### config.mk
export PLATFORM = ihp-sg13g2
export DESIGN_NAME = lbmem_stream
export DESIGN_NICKNAME = d
export VERILOG_FILES = /design/src/rtl/lbmem_pkg.sv /design/src/rtl/lbmem_ram.sv /design/src/rtl/lbmem_stream.sv
export SDC_FILE = /design/constraint.sdc
export NUM_CORES = 1
export LEC_CHECK = 0
export BUFFER_PORTS_ARGS = -buffer_cell sg13g2_buf_4
export CAP_MARGIN = 20
export CORE_MARGIN = 25
export CORE_UTILIZATION = 40
export CTS_CLUSTER_SIZE = 6
export DETAILED_ROUTE_END_ITERATION = 10
export GPL_ROUTABILITY_DRIVEN = 0
export PLACE_DENSITY = 0.68
export SYNTH_ARGS = -nofsm -noshare
export SYNTH_HDL_FRONTEND = slang
export SYNTH_HIERARCHICAL = 1
export SYNTH_SLANG_ARGS = --single-unit
### constraint.sdc
create_clock -name CLK -period 1.5 [get_ports CLK]
set_input_delay 0.075 -clock CLK [delete_from_list [all_inputs] [get_ports CLK]]
set_output_delay 0.075 -clock CLK [all_outputs]
set_load 0.02 [all_outputs]
### src/rtl/lbmem_pkg.sv
// Shared types and parameter checks for the line-buffer memory.
package lbmem_pkg;

    // Buffer operating mode: accumulate a window, stream it, or empty it.
    typedef enum logic [1:0] {
        FILL   = 2'd0,
        STREAM = 2'd1,
        DRAIN  = 2'd2
    } lb_state_t;

    // Default geometry used when a parent does not override the parameters.
    localparam int LB_DEF_WIDTH      = 8;
    localparam int LB_DEF_DEPTH      = 64;
    localparam int LB_DEF_LINE       = 8;
    localparam int LB_DEF_AUTO_DRAIN = 1;

    // True when depth is a power of two (>= 2) and 1 <= line <= depth.
    function automatic bit lb_params_ok(input int depth, input int line);
        bit pow2;
        pow2 = (depth >= 2) && ((depth & (depth - 1)) == 0);
        return pow2 && (line >= 1) && (line <= depth);
    endfunction

endpackage

### src/rtl/lbmem_ram.sv
// Storage array for the line buffer: one synchronous write port and one
// asynchronous read port, so the head word is visible without a read cycle.
module lbmem_ram #(
    parameter int WIDTH = 8,
    parameter int DEPTH = 64,
    parameter int AW    = $clog2(DEPTH)
) (
    input  logic             CLK,
    input  logic             we,
    input  logic [AW-1:0]    waddr,
    input  logic [WIDTH-1:0] wdata,
    input  logic [AW-1:0]    raddr,
    output logic [WIDTH-1:0] rdata
);

    logic [WIDTH-1:0] mem [DEPTH];

    // Write port: contents are deliberately not reset.
    always_ff @(posedge CLK) begin
        if (we) begin
            mem[waddr] <= wdata;
        end
    end

    // First-word fall-through read of the current head entry.
    assign rdata = mem[raddr];

endmodule

### src/rtl/lbmem_stream.sv
// Line-buffer memory: circular store that fills to LINE words, then releases
// each word LINE accepted writes after it arrived; drains leftovers when the
// producer stops (AUTO_DRAIN) or on a flush pulse.
//
// Handshakes: a write transfers on a cycle where wen && wready; a read
// transfers on a cycle where rvalid && rready. wready and rvalid depend only
// on registered state, never on wen/rready, so neither side can create a
// combinational loop through this block.
module lbmem_stream
    import lbmem_pkg::*;
#(
    parameter int WIDTH      = LB_DEF_WIDTH,
    parameter int DEPTH      = LB_DEF_DEPTH,
    parameter int LINE       = LB_DEF_LINE,
    parameter int AUTO_DRAIN = LB_DEF_AUTO_DRAIN
) (
    input  logic                     CLK,
    input  logic                     RESET_N,
    input  logic [WIDTH-1:0]         wdata,
    input  logic                     wen,
    output logic                     wready,
    output logic [WIDTH-1:0]         rdata,
    output logic                     rvalid,
    input  logic                     rready,
    input  logic                     flush,
    output logic [$clog2(DEPTH):0]   count,
    output logic                     overflow
);

    localparam int AW = $clog2(DEPTH);
    localparam int CW = AW + 1;
    localparam logic [CW-1:0] DEPTH_C = CW'(DEPTH);
    localparam logic [CW-1:0] LINE_C  = CW'(LINE);
    localparam logic [CW-1:0] ZERO_C  = '0;
    localparam bit            AD      = (AUTO_DRAIN != 0);

    if (!lb_params_ok(DEPTH, LINE)) begin : g_bad_params
        $error("lbmem_stream: DEPTH must be a power of two >= 2 and 1 <= LINE <= DEPTH");
    end

    // Mode register, kept as a named signal so checkers can observe it.
    lb_state_t state;

    logic [AW-1:0] waddr;
    logic [AW-1:0] raddr;
    logic          wr_fire;
    logic          rd_fire;
    logic [CW-1:0] count_next;
    logic          drain_blocks_wr;

    // Without auto-drain a flush owns the buffer until it is empty, so
    // writes are held off for the whole drain.
    assign drain_blocks_wr = (state == DRAIN) && !AD;

    assign wready = (count != DEPTH_C) && !drain_blocks_wr;

    assign rvalid = ((state == STREAM) && (count >= LINE_C)) ||
                    ((state == DRAIN)  && (count != ZERO_C));

    assign wr_fire = wen && wready;
    assign rd_fire = rvalid && rready;

    // Occupancy after this edge: used both for the counter and for FSM
    // decisions so that mode changes see the post-transfer fill level.
    always_comb begin
        count_next = count;
        count_next = count + CW'(wr_fire) - CW'(rd_fire);
    end

    lbmem_ram #(
        .WIDTH (WIDTH),
        .DEPTH (DEPTH),
        .AW    (AW)
    ) u_ram (
        .CLK   (CLK),
        .we    (wr_fire),
        .waddr (waddr),
        .wdata (wdata),
        .raddr (raddr),
        .rdata (rdata)
    );

    // Circular pointers and occupancy; pointer width gives the modulo wrap.
    always_ff @(posedge CLK) begin
        if (!RESET_N) begin
            waddr <= '0;
            raddr <= '0;
            count <= '0;
        end else begin
            if (wr_fire) begin
                waddr <= waddr + AW'(1);
            end
            if (rd_fire) begin
                raddr <= raddr + AW'(1);
            end
            count <= count_next;
        end
    end

    // Sticky record that the producer pushed while the buffer refused it.
    always_ff @(posedge CLK) begin
        if (!RESET_N) begin
            overflow <= 1'b0;
        end else if (wen && !wready) begin
            overflow <= 1'b1;
        end
    end

    // Mode sequencing; flush wins over every other condition.
    always_ff @(posedge CLK) begin
        if (!RESET_N) begin
            state <= FILL;
        end else begin
            case (state)
                FILL: begin
                    if (flush && (count_next != ZERO_C)) begin
                        state <= DRAIN;
                    end else if (count_next >= LINE_C) begin
                        state <= STREAM;
                    end
                end
                STREAM: begin
                    if (flush) begin
                        state <= DRAIN;
                    end else if (AD && !wen) begin
                        state <= DRAIN;
                    end
                end
                DRAIN: begin
                    if (count_next == ZERO_C) begin
                        state <= FILL;
                    end else if (AD && wr_fire && (count_next >= LINE_C)) begin
                        state <= STREAM;
                    end
                end
                default: state <= FILL;
            endcase
        end
    end

endmodule
==> results.json, run 1 <==
{
  "fin_tns_setup_ps": -3260,
  "grt_usage": 0.0750,
  "cp-start-kind": "register",
  "netlist.area_leader.share": 0.554,
  "slew_violations": 0,
  "grt_setup_unrepaired": "yes",
  "nets": 2613,
  "area_growth_pct": 26.0,
  "io_pins": 31,
  "hold_depth": 6,
  "htree_levels": 4,
  "synth_area_mm2": 0.0472,
  "setup_violations": 26,
  "cts_root_buf": "buf_16",
  "fin_crit_sh": 1.26,
  "yosysMostFrequentCell": "mux2_1",
  "viasPerCell": 5.91,
  "fmax_ghz": 0.531,
  "holdPathEnd": "state[1]",
  "r2r_slack_ps": -50,
  "criticalPathCategory": "register to primary output",
  "hold_ws_ps": 229,
  "power_density_mw_per_mm2": 629,
  "worstMarginPinSlew_ps": 444,
  "fp.dieW_um": 394,
  "yosys_register_bits": 534,
  "cts_tree": "built",
  "yosysSeqAreaShare": 0.554,
  "crit_path_cell_trace": "buf_8, buf_16, buf_2, mux4_1, nor2_1, o21ai_1, nand4_1, buf_4, o21ai_1, buf_4",
  "dp_slack_ps": -178,
  "yosys.area_share.xor_xnor": 0.00492,
  "diodes": 0,
  "port_buffers": 30,
  "r2r_start": "count[5]",
  "dieArea_mm2": 0.155,
  "endpoint_kind": "primary output",
  "slowest_stage": "mux4_1",
  "synth_comb_area_leader": "multiplexers",
  "rr_worst_depth": 11,
  "timing.rr.end": "u_ram/mem[24][4]",
  "cts.clk_slew.worst_paths_ps": 20,
  "max_stage_delay_ps": 220,
  "numCtsBuffers": 106,
  "synthTopCellsByCount": "mux2_1, dfrbpq_1, mux4_1, nor2_1, buf_4",
  "leakage_nw": 4070,
  "first_pass_iters": 5,
  "antenna_found_initial": 0,
  "grt_pass1_vias": 17200,
  "worstHoldStart": "flush",
  "setup.worst_path.start": "raddr[2]",
  "clockBufferDepth": 3,
  "dp_hpwl_um": 65300,
  "insertion_delay_ps": 350,
  "drv_fanout": 1,
  "critPathArrivalTime_ps": 1810,
  "ir_worst_vdd_uv": 15400,
  "clock-skew-final_ps": 17.7,
  "grt_pass1_wl_um": 133000,
  "synthCells": 1751,
  "die_y_um": 394,
  "yosysWarnings": 4,
  "num_rows": 90,
  "fp.coreArea_mm2": 0.117,
  "ys.flop_type": "dfrbpq_1",
  "dp.cells": 2440,
  "fin_crit_ps": 1880,
  "hold_path.class": "primary input to register",
  "cp_max_fo": 8,
  "synth_compound_area_frac": 0.0111,
  "yosys-top-cells-area": "dfrbpq_1, mux2_1, mux4_1",
  "hold_viol": 0,
  "required_ps": 1420,
  "cap_viol_max_count": 0,
  "grt_max_degree": 17,
  "cts_num_sinks": 534,
  "n_tap_cell": 0,
  "synthSimpleGateAreaFrac": 0.0507,
  "fin_cells": 2615,
  "vias": 15400,
  "timing.final.ws_setup_ps": -383,
  "status": "finished with violations",
  "drc": 0,
  "wire_per_inst_um": 34.3,
  "initial_core_util": 0.405,
  "drt_iter0_drc": 722,
  "violations": "fanout limit, setup timing",
  "synth.distinct_cells": 41,
  "ant_nets": 0,
  "synth_mux_area_frac": 0.317,
  "drive_above_1_share": 0.164,
  "overflow": 0,
  "yosys.area.top_type": "dfrbpq_1",
  "slew_headroom": 0.823,
  "syn_area_per_cell_um2": 27.0,
  "wirelength_um": 89600
}
==> power by group <==
part	switching, mW	internal, mW
clock	4.81	11.0
combinational	0.830	0.851
sequential	0.142	19.8
total	5.78	31.6
==> per-layer routing <==
metal,global-route usage,vias to the layer above,part of all wire,wire length (um)
Metal1,-,8088,-,-
Metal2,0.180,7194,0.54,48200
Metal3,0.124,160,0.45,40100
Metal4,0.000922,0,0.015,1370
Metal5,0,-,0,0
==> registers in the layout (all words and copies together), names as in the netlist <==
| signal | count |
|---|---|
| waddr | 6 |
| state | 2 |
| raddr | 6 |
| overflow | 1 |
| count | 7 |
| u_ram/mem | 512 |
==> logic make-up after synthesis <==
logic type	Yosys count
flip-flops	534
AND/OR/NAND/NOR	262
multiplexers	677
buffers and inverters	207
AO/OA/AOI/OAI	53
other	2
XOR/XNOR	16
==> worst max-delay path: cells and delay by family (launching register included) <==
family / cells / cell delay [ps]
muxes: 1 / 220
buffers and inverters: 5 / 580
and+or+nand+nor: 2 / 250
DFF: 1 / 200
AOI/OAI and AO/OA: 2 / 210
==> worst max-delay path by stage <==
stage                       endpoint  cells past startpoint
floorplan           u_ram/mem[14][7]                     11
global placement            rdata[0]                     10
detailed placement          rdata[0]                     10
CTS                         rdata[4]                      9
global route                rdata[4]                      9
finish                      rdata[3]                     10
==> per-stage QoR <==
| stage | power (mW) | util | instance area, um2 |
|---|---|---|---|
| 3_3_place_gp | 21.6 | 0.454 | 53000 |
| 6_report | 37.4 | 0.510 | 59500 |
| 5_1_grt | 38.2 | 0.510 | 59500 |
| 4_1_cts | 37.5 | 0.506 | 59000 |
| 2_1_floorplan | 21.1 | - | 51100 |
| 3_5_place_dp | 21.6 | 0.454 | 53000 |
==> final cells by class <==
type / count / area (um2)
fillers: 5986 / 57100
flip-flops and latches: 534 / 26200
multi-input cells: 1008 / 18300
repair buffers: 404 / 5880
clock buffers: 123 / 5200
tie cells: 534 / 3880
inverters: 12 / 70.8
==> cell usage in the layout, fill, tap and decap left out, types with 6 or more instances in the layout <==
cell | netlist | final
dfrbpq_2 | 0 | 9
mux2_2 | 1 | 6
buf_16 | 11 | 129
mux2_1 | 542 | 537
buf_1 | 60 | 180
nand2b_1 | 19 | 17
inv_1 | 10 | 9
nor2b_1 | 10 | 9
buf_4 | 73 | 49
dlygate4sd3_1 | 0 | 11
nor2_2 | 8 | 38
buf_8 | 29 | 110
tiehi | 2 | 534
nand2_1 | 27 | 25
or2_1 | 14 | 14
and2_1 | 22 | 21
nand4_1 | 6 | 6
nand3_1 | 22 | 22
o21ai_1 | 29 | 29
a21oi_1 | 10 | 6
nor4_2 | 6 | 8
dfrbpq_1 | 534 | 525
buf_2 | 22 | 48
mux4_1 | 134 | 134
a22oi_1 | 7 | 7
nor2_1 | 87 | 57
xnor2_1 | 11 | 11
nor3_1 | 13 | 13
==> timing repair <==
| action | in CTS | in global routing |
|---|---|---|
| resized for setup | 66 | 47 |
| hold buffers | 11 | 0 |
| hold endpoints to repair | 33 | 0 |
| cloned | 0 | 0 |
| setup buffers | 21 | 23 |
| endpoints found under the setup margin | 206 | 268 |
| pin swaps | 26 | 20 |
Power figures use the tool's default switching activity.
==> inputs of run 2 (changes only) <==
--- a/config.mk
+++ b/config.mk
@@ -6,4 +6,5 @@
 export NUM_CORES = 1
 export LEC_CHECK = 0
+export ABC_AREA = 1
 export BUFFER_PORTS_ARGS = -buffer_cell sg13g2_buf_4
 export CAP_MARGIN = 20
==> constraint.sdc (replaced) <==
create_clock -name CLK -period 1.5 [get_ports CLK]
set_input_delay 0.15 -clock CLK [delete_from_list [all_inputs] [get_ports CLK]]
set_output_delay 0.15 -clock CLK [all_outputs]
set_load 0.02 [all_outputs]
==> run 2 against run 1 <==
The run still ends with fanout limit, setup timing unresolved. First-iteration DRC count is 77% higher. Non-clock buffer count is 315 higher. Combinational power grew to 3.6 times the previous value. Synthesized cell count is 87% higher. Final area is 11% higher. Sequential share of layout area is 4.4 points lower. Global-route usage is 0.70 points higher. Count of clock-buffer cells in the layout is 7 lower. Critical path depth is 3 higher. Worst hold slack worse by 130 ps. Total power is 13% higher. Maximum frequency is 2.6% lower.
==> results.json, run 2 <==
{
  "syn_area_per_cell_um2": 15.8,
  "endpoint_kind": "primary output",
  "status": "finished with violations",
  "cts_tree": "built",
  "diodes": 0,
  "netlist.area_leader.share": 0.504,
  "largest_register_ffs": 512,
  "synth_area_mm2": 0.0519,
  "yosysMostFrequentCell": "nand2_1",
  "cap_viol_max_count": 0,
  "area_growth_pct": 27.6,
  "slew_headroom": 0.847,
  "dp_hpwl_um": 79000,
  "dieArea_mm2": 0.168,
  "clockBufferDepth": 3,
  "fin_tns_setup_ps": -13090,
  "worstMarginPinSlew_ps": 385,
  "synth.distinct_cells": 31,
  "crit_path_cell_trace": "buf_16, inv_16, buf_16, buf_16, buf_16, nand2b_1, nand2_2, nand3_1, nand3_1, nand3_1, nand3_1, nand2_2, buf_8",
  "n_tap_cell": 0,
  "fp.coreArea_mm2": 0.128,
  "design_area_mm2": 0.0662,
  "num_rows": 94,
  "nets": 4329,
  "drt_iter0_drc": 1276,
  "grt_pass1_vias": 23800,
  "wl_metal3_um": 47000,
  "drt-metal2-wl_um": 57500,
  "hold_viol": 0,
  "cts_root_buf": "buf_16",
  "synthTopCellsByCount": "nand2_1, o21ai_1, dfrbpq_1, nand3_1, nand2_2",
  "mostFrequentLayoutCells": "nand2_1, o21ai_1, tiehi",
  "antenna_found_initial": 0,
  "yosys.area.top_type": "dfrbpq_1",
  "grt_max_degree": 17,
  "cp_top_family": "simple AND/OR/NAND/NOR gates",
  "max_stage_delay_ps": 220,
  "initial_core_util": 0.406,
  "numCtsBuffers": 106,
  "yosys_register_bits": 534,
  "grt_setup_unrepaired": "yes",
  "ir_worst_vdd_uv": 15500,
  "ys.flop_type": "dfrbpq_1",
  "regMostFlops": "u_ram/mem",
  "drv_fanout": 1,
  "cp_max_fo": 8,
  "vias": 24000,
  "slew_violations": 0,
  "power_density_mw_per_mm2": 639,
  "critPathArrivalTime_ps": 1780,
  "fp.dieW_um": 410,
  "layout_commonest_cell": "nand2_1",
  "wire_per_inst_um": 25.0,
  "hold_path.class": "primary input to register",
  "wl_metal4_um": 3700,
  "first_pass_iters": 5,
  "cts.clk_slew.worst_paths_ps": 20,
  "cp_num_buf_inv": 6,
  "drc": 0,
  "fmax_ghz": 0.517,
  "grt_pass1_wl_um": 163000,
  "ant_nets": 0,
  "cp-start-kind": "register",
  "insertion_delay_ps": 370,
  "criticalPathCategory": "register to primary output",
  "grt_usage": 0.0820,
  "timing.final.ws_setup_ps": -433,
  "setup_violations": 195,
  "wirelength_um": 108000,
  "required_ps": 1350,
  "io_pins": 31,
  "clock-skew-final_ps": 40.7,
  "violations": "fanout limit, setup timing",
  "yosys-top-cells-area": "dfrbpq_1, nand2_1, o21ai_1",
  "fin_crit_sh": 1.29,
  "postPlaceCellArea_mm2": 0.0582,
  "htree_levels": 4,
  "top_regs": "u_ram/mem x512, count x7",
  "drive_above_1_share": 0.206,
  "yosysSeqAreaShare": 0.504,
  "overflow": 0,
  "leakage_nw": 4330,
  "cts_num_sinks": 534,
  "synthCells": 3275,
  "fill_cells": 7081,
  "yosysWarnings": 4,
  "viasPerCell": 5.56,
  "die_y_um": 410,
  "fin_crit_ps": 1930,
  "slowest_stage": "dfrbpq_2",
  "port_buffers": 30
}
[run 2: cell types whose count changed in the layout (fill, tap and decap cells not counted), sizes merged, moves of 76 or more]
cell    before   now
mux2       543     0
inv         12   147
buf        516   833
nand3       22   360
mux4       134     0
nand2       28  1054
nand2b      21    97
o21ai       29   552
[run 2: cells by family after synthesis]
group,synth area share
AOI/OAI and AO/OA,0.109
xor gates and xnor gates,0.00252
buffers and inverters,0.121
DFF,0.504
other,0.000280
and+or+nand+nor,0.263
[run 2: tightest hold or removal path, cell delays in order]
cell and delay, ps:
buf_4 60, buf_1 80, nand3_1 50, a21oi_1 50
[run 2: layout make-up]
cell class / count / area (um2) / share of cell area
clock buffers: 116 / 5150 / 0.0778
inverters: 147 / 904 / 0.0137
multi-input cells: 2274 / 19900 / 0.301
flip-flops and latches: 534 / 26200 / 0.396
tie cells: 534 / 3880 / 0.0586
repair buffers: 719 / 10100 / 0.153
[run 2: repair_timing]
action	4_1_cts	5_1_grt
hold buffers	2	0
endpoints found under the setup margin	525	303
gates resized for setup	136	209
setup buffers	28	46
hold endpoints to repair	5	0
pin swaps	71	52
[run 2: worst paths after layout]
check        depth (start not counted)              from                to  slack [ps]
max                                 13          raddr[2]          rdata[5]        -430
min reg2reg                          2  u_ram/mem[46][5]  u_ram/mem[46][5]         280
min                                  4               wen          overflow         100
max reg2reg                         22          count[3]          state[1]        -350
[run 2: power breakdown]
part	internal (mW)	switching (mW)
Sequential	20.1	0.231
Combinational	2.66	3.41
Clock	10.9	4.89
[run 2: metrics by stage]
stage                     hold WS (ps)  instances  power, mW   util  setup slack (ps)
after floorplan                    241       3807       23.7      -              -269
after global placement             273       4144       25.8  0.456              -294
after detailed placement           278       4145       25.9  0.456              -389
after CTS                         10.4       4289       42.0  0.505              -483
after global routing              33.8       4324       43.5  0.518              -618
final                             96.1       4324       42.3  0.518              -433
[run 2: metal layers]
layer | share of wire | GRT usage | up-vias
Metal1 | - | - | 12600
Metal2 | 0.53 | 0.199 | 10900
Metal3 | 0.43 | 0.134 | 527
Metal4 | 0.034 | 0.00193 | 0
Metal5 | 0 | 0 | -
